===== src/rtl/truth_sweep_pkg.sv =====
// truth_sweep_pkg
// Shared definitions for the truth_sweep block. It holds the encodings of the
// four function selects and the sweep FSM state type. Both the top and the
// NOR network import this package.
package truth_sweep_pkg;

  // Function select encodings carried on the op port.
  localparam logic [1:0] OP_NAND_A = 2'd0;  // ~a & b
  localparam logic [1:0] OP_NAND_B = 2'd1;  // a & ~b
  localparam logic [1:0] OP_NOR    = 2'd2;  // ~(a | b)
  localparam logic [1:0] OP_NAND   = 2'd3;  // ~(a & b)

  typedef enum logic [1:0] {
    IDLE  = 2'd0,
    RUN   = 2'd1,
    DRAIN = 2'd2,
    DONE  = 2'd3
  } state_t;

endpackage


===== src/rtl/truth_sweep_nor_net.sv =====
// nor_net
// Purpose: builds all four truth_sweep functions from two-input NOR gates
// only. A final selector picks the one that op asks for.
// Ports:
//   a, b (in, W)  operands
//   op   (in, 2)  function select (see truth_sweep_pkg)
//   y    (out, W) selected NOR-built result
module nor_net
  import truth_sweep_pkg::*;
#(
  parameter int W = 2
) (
  input  logic [W-1:0] a,
  input  logic [W-1:0] b,
  input  logic [1:0]   op,
  output logic [W-1:0] y
);

  logic [W-1:0] not_a;
  logic [W-1:0] not_b;
  logic [W-1:0] y_nand_a;
  logic [W-1:0] y_nand_b;
  logic [W-1:0] y_nor;
  logic [W-1:0] a_and_b;
  logic [W-1:0] y_nand;

  // An inverter is a NOR with both inputs tied together.
  assign not_a    = ~(a | a);
  assign not_b    = ~(b | b);
  assign y_nand_a = ~(a | not_b);        // ~a & b
  assign y_nand_b = ~(not_a | b);        // a & ~b
  assign y_nor    = ~(a | b);
  assign a_and_b  = ~(not_a | not_b);    // a & b
  assign y_nand   = ~(a_and_b | a_and_b);

  always_comb begin
    y = y_nor;
    case (op)
      OP_NAND_A: y = y_nand_a;
      OP_NAND_B: y = y_nand_b;
      OP_NOR:    y = y_nor;
      OP_NAND:   y = y_nand;
      default:   y = y_nor;
    endcase
  end

endmodule


===== src/rtl/truth_sweep.sv =====
// truth_sweep
// Purpose: exhaustively sweeps every {a, b} operand pair for one function
// select. Each vector goes through a NOR-only structural network and through a
// behavioural expression. The block counts the vectors where the two disagree
// and reports pass when none did.
// Ports:
//   clk, rst_n     clock (rising edge), asynchronous active-low reset
//   start          sweep request, only honoured in IDLE
//   op (2)         function select, latched at start
//   fault_inj      only with TRUTH_SWEEP_FAULT_INJ_EN: flips result bit 0 in RUN
//   busy           high in RUN and DRAIN
//   done           one-cycle pulse when the sweep result is final
//   vec_a, vec_b   current stimulus operands (vec_a = upper counter bits)
//   res_s          registered structural result of the previous vector
//   mismatch_cnt   mismatching vectors in the last or current sweep
//   pass           last completed sweep had no mismatches
// Configuration: define TRUTH_SWEEP_FAULT_INJ_EN to add the fault_inj port.
module truth_sweep
  import truth_sweep_pkg::*;
#(
  parameter int W = 2
) (
  input  logic         clk,
  input  logic         rst_n,
  input  logic         start,
  input  logic [1:0]   op,
`ifdef TRUTH_SWEEP_FAULT_INJ_EN
  input  logic         fault_inj,
`endif
  output logic         busy,
  output logic         done,
  output logic [W-1:0] vec_a,
  output logic [W-1:0] vec_b,
  output logic [W-1:0] res_s,
  output logic [2*W:0] mismatch_cnt,
  output logic         pass
);

  localparam int N  = 2**(2*W);
  localparam int CW = 2*W+1;

  localparam logic [2*W-1:0] VEC_ONE  = (2*W)'(1);
  localparam logic [2*W-1:0] VEC_LAST = (2*W)'(N-1);
  localparam logic [CW-1:0]  CNT_ONE  = CW'(1);

  state_t         state;
  state_t         next_state;
  logic [2*W-1:0] vec_cnt;
  logic [1:0]     op_q;
  logic [W-1:0]   res_nor;
  logic [W-1:0]   res_struct;
  logic [W-1:0]   res_beh;
  logic           cmp_flag;
  logic           cmp_valid;

  assign vec_a = vec_cnt[2*W-1:W];
  assign vec_b = vec_cnt[W-1:0];
  assign busy  = (state == RUN) || (state == DRAIN);

  nor_net #(.W(W)) u_nor_net (
    .a  (vec_a),
    .b  (vec_b),
    .op (op_q),
    .y  (res_nor)
  );

`ifdef TRUTH_SWEEP_FAULT_INJ_EN
  always_comb begin
    res_struct    = res_nor;
    res_struct[0] = res_nor[0] ^ (fault_inj && (state == RUN));
  end
`else
  assign res_struct = res_nor;
`endif

  // Golden reference written straight from the function definitions.
  always_comb begin
    res_beh = ~(vec_a | vec_b);
    case (op_q)
      OP_NAND_A: res_beh = ~vec_a & vec_b;
      OP_NAND_B: res_beh = vec_a & ~vec_b;
      OP_NOR:    res_beh = ~(vec_a | vec_b);
      OP_NAND:   res_beh = ~(vec_a & vec_b);
      default:   res_beh = ~(vec_a | vec_b);
    endcase
  end

  always_ff @(posedge clk or negedge rst_n) begin
    if (!rst_n) state <= IDLE;
    else        state <= next_state;
  end

  always_comb begin
    next_state = state;
    case (state)
      IDLE:    if (start) next_state = RUN;
      RUN:     if (vec_cnt == VEC_LAST) next_state = DRAIN;
      DRAIN:   next_state = DONE;
      DONE:    next_state = IDLE;
      default: next_state = IDLE;
    endcase
  end

  // Compares are pipelined by one cycle. The flag registered with res_s is
  // retired into mismatch_cnt on the following edge, so the last vector's
  // compare lands during DRAIN. done is registered out of DONE so that it
  // rises on the same edge where pass takes its final value.
  always_ff @(posedge clk or negedge rst_n) begin
    if (!rst_n) begin
      vec_cnt      <= '0;
      op_q         <= '0;
      res_s        <= '0;
      cmp_flag     <= 1'b0;
      cmp_valid    <= 1'b0;
      mismatch_cnt <= '0;
      pass         <= 1'b0;
      done         <= 1'b0;
    end else begin
      done      <= (state == DONE);
      cmp_valid <= 1'b0;
      if (cmp_valid && cmp_flag && (mismatch_cnt != '1))
        mismatch_cnt <= mismatch_cnt + CNT_ONE;
      case (state)
        IDLE: begin
          if (start) begin
            op_q         <= op;
            vec_cnt      <= '0;
            mismatch_cnt <= '0;
            pass         <= 1'b0;
          end
        end
        RUN: begin
          vec_cnt   <= vec_cnt + VEC_ONE;
          res_s     <= res_struct;
          cmp_flag  <= (res_struct != res_beh);
          cmp_valid <= 1'b1;
        end
        DONE:    pass <= (mismatch_cnt == '0);
        default: ;
      endcase
    end
  end

endmodule


===== config.mk =====
export PLATFORM = ihp-sg13g2
export DESIGN_NAME = truth_sweep
export DESIGN_NICKNAME = d
export VERILOG_FILES = /design/src/rtl/truth_sweep_pkg.sv /design/src/rtl/truth_sweep_nor_net.sv /design/src/rtl/truth_sweep.sv
export SDC_FILE = /design/constraint.sdc
export NUM_CORES = 1
export LEC_CHECK = 0
export ABC_AREA = 1
export ABC_CLOCK_PERIOD_IN_PS = 800
export BUFFER_PORTS_ARGS = -buffer_cell sg13g2_buf_2
export CORE_AREA = 18 18 81 84
export CTS_CLUSTER_DIAMETER = 200
export DETAILED_ROUTE_END_ITERATION = 16
export DIE_AREA = 0 0 99 102
export PLACE_DENSITY = 0.7
export SLEW_MARGIN = 5
export SYNTH_ARGS = -nofsm -noshare
export SYNTH_HDL_FRONTEND = slang
export SYNTH_SLANG_ARGS = --single-unit

===== constraint.sdc =====
create_clock -name clk -period 0.8 [get_ports clk]
set_input_delay 0.16 -clock clk [delete_from_list [all_inputs] [get_ports clk]]
set_output_delay 0.16 -clock clk [all_outputs]
set_load 0.01 [all_outputs]

# ---- After elaboration in Yosys (flattened, before gate mapping)
# Cells that the tools add are included.
dict set report classes {
  add_sub_neg 2
  n_eq_ne 11
  muxes 13
  bitwise_logic 20
  reduce_logical 12
}
# cell n
set op_table {}
lappend op_table {{2-bit one-hot mux with 4 select lines} 3}
lappend op_table {{2-bit inverter} 10}
lappend op_table {{5-bit two-way mux} 3}
lappend op_table {{2-bit bitwise OR} 7}
lappend op_table {{2-bit equality test (second input constant)} 4}
lappend op_table {{4-bit one-hot mux with 2 select lines} 1}
lappend op_table {{2-bit AND reduction} 4}
lappend op_table {{2-bit bitwise AND} 3}
lappend op_table {{5-bit by 1-bit adder with 5-bit output (second input constant)} 1}
lappend op_table {{5-bit zero test} 1}
lappend op_table {{5-bit inequality test (second input constant)} 1}
lappend op_table {{4-bit by 1-bit adder with 4-bit output (second input constant)} 1}
lappend op_table {{2-bit by 1-bit equality test with 1-bit output (second input constant)} 2}
lappend op_table {{4-bit equality test (second input constant)} 1}
lappend op_table {{2-bit zero test} 2}
lappend op_table {{2-bit two-way mux} 2}
lappend op_table {{4-bit two-way mux} 1}
lappend op_table {{2-bit nonzero test} 2}
lappend op_table {{1-bit logical AND} 2}
lappend op_table {{1-bit two-way mux} 2}
lappend op_table {{2-bit by 1-bit inequality test with 1-bit output (second input constant)} 1}
lappend op_table {{2-bit inequality test} 1}
lappend op_table {{2-bit inequality test (second input constant)} 1}
lappend op_table {{1-bit one-hot mux with 2 select lines} 1}
lappend op_table {{1-bit logical OR} 1}
dict set report totals {
  regBits 19
  input_bits 5
  output_inout_bits 14
}

# ---- Longest topological paths before layout
dict set report logic_depth {
  depth_word 8
  ltp_mapped 6
}

# ---- Modules after synthesis
# From an unflattened synthesis, not the netlist that was laid out.
dict set report hier_totals {
  cells_unflattened 126
  area_unflattened_um2 1807.1
}
# module instances cells_each area_each_um2
set by_module_without_submodules {}
lappend by_module_without_submodules {truth_sweep 1 108 1654.7}
lappend by_module_without_submodules {nor_net 1 18 152.4}

# ---- Worst setup path before layout
# OpenSTA, ideal clock, no wires.
dict set report synth_timing {
  path_type {reg2reg}
  start {register state[0]}
  end {register vec_cnt[3]}
  setup_time_ns 0.117
  t_arrival_ns 0.568
  required_ns 0.683
  setup_slack_ns 0.115
  stages_incl_launch_ff 7
  n_path_buf 0
  period_less_slack_ns 0.685
  cell_sequence {dfrbpq_1 -> inv_4 -> nor2_2 -> nand2_2 -> nand2_2 -> nand2_1 -> nand2_1}
}
dict set report synth_via {
  elab_chain_cells 3
  elab_cells_between_ends 6
  classes_between {eq/ne (2); mux (1); reduce/logical (3)}
}
# item line_no
set synth_rtl {}
lappend synth_rtl {{from (decl)} truth_sweep.sv:46} ;# state_t state;
lappend synth_rtl {{from (signal assigned)} truth_sweep.sv:90} ;# else state <= next_state;
lappend synth_rtl {{2-bit by 1-bit equality test with 1-bit output / 2-bit zero test (equally long branches)} truth_sweep.sv:123} ;# case (state)
lappend synth_rtl {{2-bit nonzero test (no source line) / 2-bit inequality test (equally long branches)} --}
lappend synth_rtl {{2-bit AND reduction (no source line)} --}
lappend synth_rtl {{to (signal assigned)} truth_sweep.sv:133} ;# vec_cnt <= vec_cnt + VEC_ONE;
lappend synth_rtl {{to (decl)} truth_sweep.sv:48} ;# logic [2*W-1:0] vec_cnt;
# Several ways; a longest one is shown, not always the timed one.
# A chain may end at the register's enable or synchronous reset.

# ---- Worst setup path in the final report
dict set report layout_timing {
  start {register state[1]}
  end {output port busy}
}
dict set report layout_via {
  elab_chain_cells 2
  elab_cells_between_ends 3
  classes_between {eq/ne (2); reduce/logical (1)}
}
# item line_no
set layout_rtl {}
lappend layout_rtl {{2-bit by 1-bit equality test with 1-bit output / 2-bit equality test (equally long branches)} truth_sweep.sv:58} ;# assign busy = (state == RUN) || (state == DRAIN);
lappend layout_rtl {{1-bit logical OR *} truth_sweep.sv:58}
lappend layout_rtl {{to (decl)} truth_sweep.sv:30} ;# output logic busy,
# Mark *: on every way between the ends. The rest lies on a longest branch, timed or not.

==> key figures <==
Global routing
  – Vias in the first global route: 672
  – Initial antenna violation count: 0
  – Largest net degree at the start of global routing: 9
  – First-pass GRT wire length: 3980 µm
  – Gr usage total: 3.79%
  – Grt ovf: 0

Power
  – Leak: 146 nW
  – Comb power frac: 36.3%
  – Switch Pwr: 978 µW
  – Clock Power Share: 10.1%
  – Sequential share of power: 53.6%
  – Power Internal: 2.22 mW
  – Worst IR Drop VDD: 0.0155 V
  – PD cells: 1780 nW/µm²
  – Power Total: 3.19 mW
  – Sw Share: 30.6%

Layout
  – Post-layout util: 44.8%
  – Share of cells above drive strength 1: 34.6%
  – Nets: 131
  – Area Overhead vs Synth: 28.3%
  – Fill count: 256
  – Antenna cell count: 0
  – Cell area after layout: 1790 µm²

Die
  – Tap cells: 0
  – Initial Util: 34.9%
  – Die X: 99 µm
  – Core area: 4010 µm²
  – Io pins: 19
  – Die area: 10100 µm²
  – Num rows: 17
  – Die extent in y: 102 µm

STA
  – Max-slew violations: 0
  – Final period util: 105%
  – Worst Clk Skew: 0.00722 ns
  – Pins over their fanout limit: 0
  – Unrepaired setup endpoints after global routing: yes
  – Final WS setup: -0.0373 ns
  – Hold Vio Cnt, Final: 0
  – Slew @ Worst Pin: 0.203 ns
  – Relative slew margins: 91.9%
  – Final min period: 0.837 ns
  – Setup-failing EPs final: 6
  – Max Clk Rate: 1190 MHz

Setup path
  – Critical Path, Cell by Cell: buf_8 -> xor2_1 -> buf_2
  – Worst path bufs/invs: 2
  – Crit Path Max Fanout: 2
  – R2R Path End: state[0]
  – Worst EP arrival: 0.68 ns
  – Worst EP required: 0.64 ns
  – Endpoint class of the critical path: output port
  – Slowest CP cell: dfrbpq_2
  – Delay-heaviest family, CP: flip-flops
  – FF-to-FF path depth: 6
  – CP startpoint kind: register
  – Kind of critical path: reg -> out
  – Worst stage delay on the critical path: 0.20 ns
  – R2r setup slk: -0.01 ns
  – R2r startpoint: state[1]

Run status
  – Status: complete, but fails checks
  – Failing checks: negative setup slack

Placed design
  – Port Buffers: 18
  – Post-DP HPWL: 1810 µm
  – Pre-CTS setup slack: 0.0104 ns
  – GPL Wtd Cong: 0.509
  – Cell Area, Placed: 1590 µm²

Route
  – Drt pass-1 iters: 4
  – Via/cell ratio: 5.20
  – DR vias: 660
  – DRT Wirelength: 2500 µm
  – # DRC: 0
  – DR iter-0 viols: 22
  – Antenna Violating Nets Remaining: 0
  – Wirelength per Cell: 19.7 µm

Clock network
  – CTS Buf Count: 5
  – Clock sink count: 17
  – CTS Buffer Depth: 2
  – Clock latency on the worst-skew pair: 0.19 ns
  – CTS root buffer: buf_2
  – Clk slew on worst S/H paths: 0.06 ns
  – H-tree depth: 2
  – CTS tree: built
  – # hold bufs at CTS: 0

Synth
  – Cell count after synthesis: 86
  – Yosys top cell area share: 59.5%
  – Synth area leader: dfrbpq_1
  – Largest family of logic cells by synthesized area: simple AND/OR/NAND/NOR gates
  – #FFs+latches synth: 17
  – Count leader, synth: nand2_1
  – Sequential fraction of the synthesis area: 59.5%
  – Syn_area_per_cell: 16.3 µm²
  – Predominant post-synthesis flop cell: dfrbpq_1
  – Syn_nets: 91
  – Mux cell area share after synthesis: 0%
  – Yosys warns: 1
  – XOR/XNOR Fraction of Synth Area: 1.04%
  – Synth Cell Area: 1400 µm²
  – Commonest cells in the netlist: nand2_1 (18), dfrbpq_1 (17), nor2_1 (11), inv_1 (7), o21ai_1 (6)
  – Post-synthesis compound-gate area fraction: 7.13%
  – Synth area leaders: dfrbpq_1 (60%), nand2_1 (9.3%), nor2_1 (5.7%)
  – Simple-gate portion of the synthesized area: 27.2%
  – Distinct cells, synth: 17

Min path
  – HP Start: op[0]
  – Hold Path Depth: 3
  – Hold endpoint: op_q[0]
  – Worst min path class: in -> reg

Job
  – Number of max-cap violations: 0
[cell type report]
| class | instances | area (µm²) | share of cell area (%) |
|---|---|---|---|
| flip-flops and latches | 17 | 836 | 46.6 |
| multi-input cells | 59 | 526 | 29.3 |
| repair buffers | 34 | 308 | 17.2 |
| inverters | 9 | 61.7 | 3.44 |
| clock buffers | 5 | 45.4 | 2.53 |
| clock inverters | 3 | 16.3 | 0.910 |
[metal layers]
metal / track usage (%) / routed length [µm]
Metal5: 0 / 0
Metal4: 0 / 34
Metal3: 5.54 / 996
Metal2: 10.1 / 1470
[power by group through the flow]
stage	combinational, mW	clock [mW]	sequential [mW]
after floorplan	0.557	0	1.73
after global placement	0.909	0	1.71
after detailed placement	0.923	0	1.72
after CTS	1.03	0.333	1.70
after global routing	1.31	0.371	1.74
final	1.16	0.323	1.71
[layout by cell type, fill, tap and decap left out, drive strengths merged]
master / count
buf: 39
nor2b: 1
nand3: 4
and2: 5
nand2b: 1
nor3: 3
nand2: 21
xor2: 1
inv: 12
o21ai: 6
a21oi: 5
dfrbpq: 17
nor2: 12
[worst min-delay path, cell delays in order]
cell	delay (ns)
buf_2	0.06
inv_1	0.03
o21ai_1	0.05
[cell families after synthesis]
| group | Yosys count |
|---|---|
| buffers and inverters | 10 |
| xor gates and xnor gates | 1 |
| DFF | 17 |
| AOI/OAI and AO/OA | 11 |
| and+or+nand+nor | 47 |
[how the worst max path moves through the flow]
stage,endpoint,startpoint,depth (start not counted)
after floorplan,vec_cnt[3],state[0],6
after global placement,busy,state[1],3
after detailed placement,busy,state[1],3
after CTS,busy,state[1],3
after global routing,busy,state[1],3
final,busy,state[1],3
[registers in the layout, summed over array words and instances (netlist names)]
register,count
pass,1
done,1
state,2
op_q,2
mismatch_cnt,5
res_s,2
vec_cnt,4
[what timing repair did]
item | 4_1_cts | 5_1_grt
setup buffers | 5 | 8
gates resized for setup | 5 | 11
setup endpoints to repair | 1 | 14
pin swaps | 1 | 7
endpoints found under the hold margin | 0 | 0
cloned | 0 | 0
[through the flow]
stage	setup TNS, ns	cells	hold slack (ns)
3_5_place_dp	0	108	0.284
3_3_place_gp	0	108	0.279
6_report	-0.0870	127	0.138
2_1_floorplan	0	86	0.257
4_1_cts	-0.0778	121	0.134
5_1_grt	-0.774	127	0.122
Note: power is estimated with default switching activity, not from simulation.
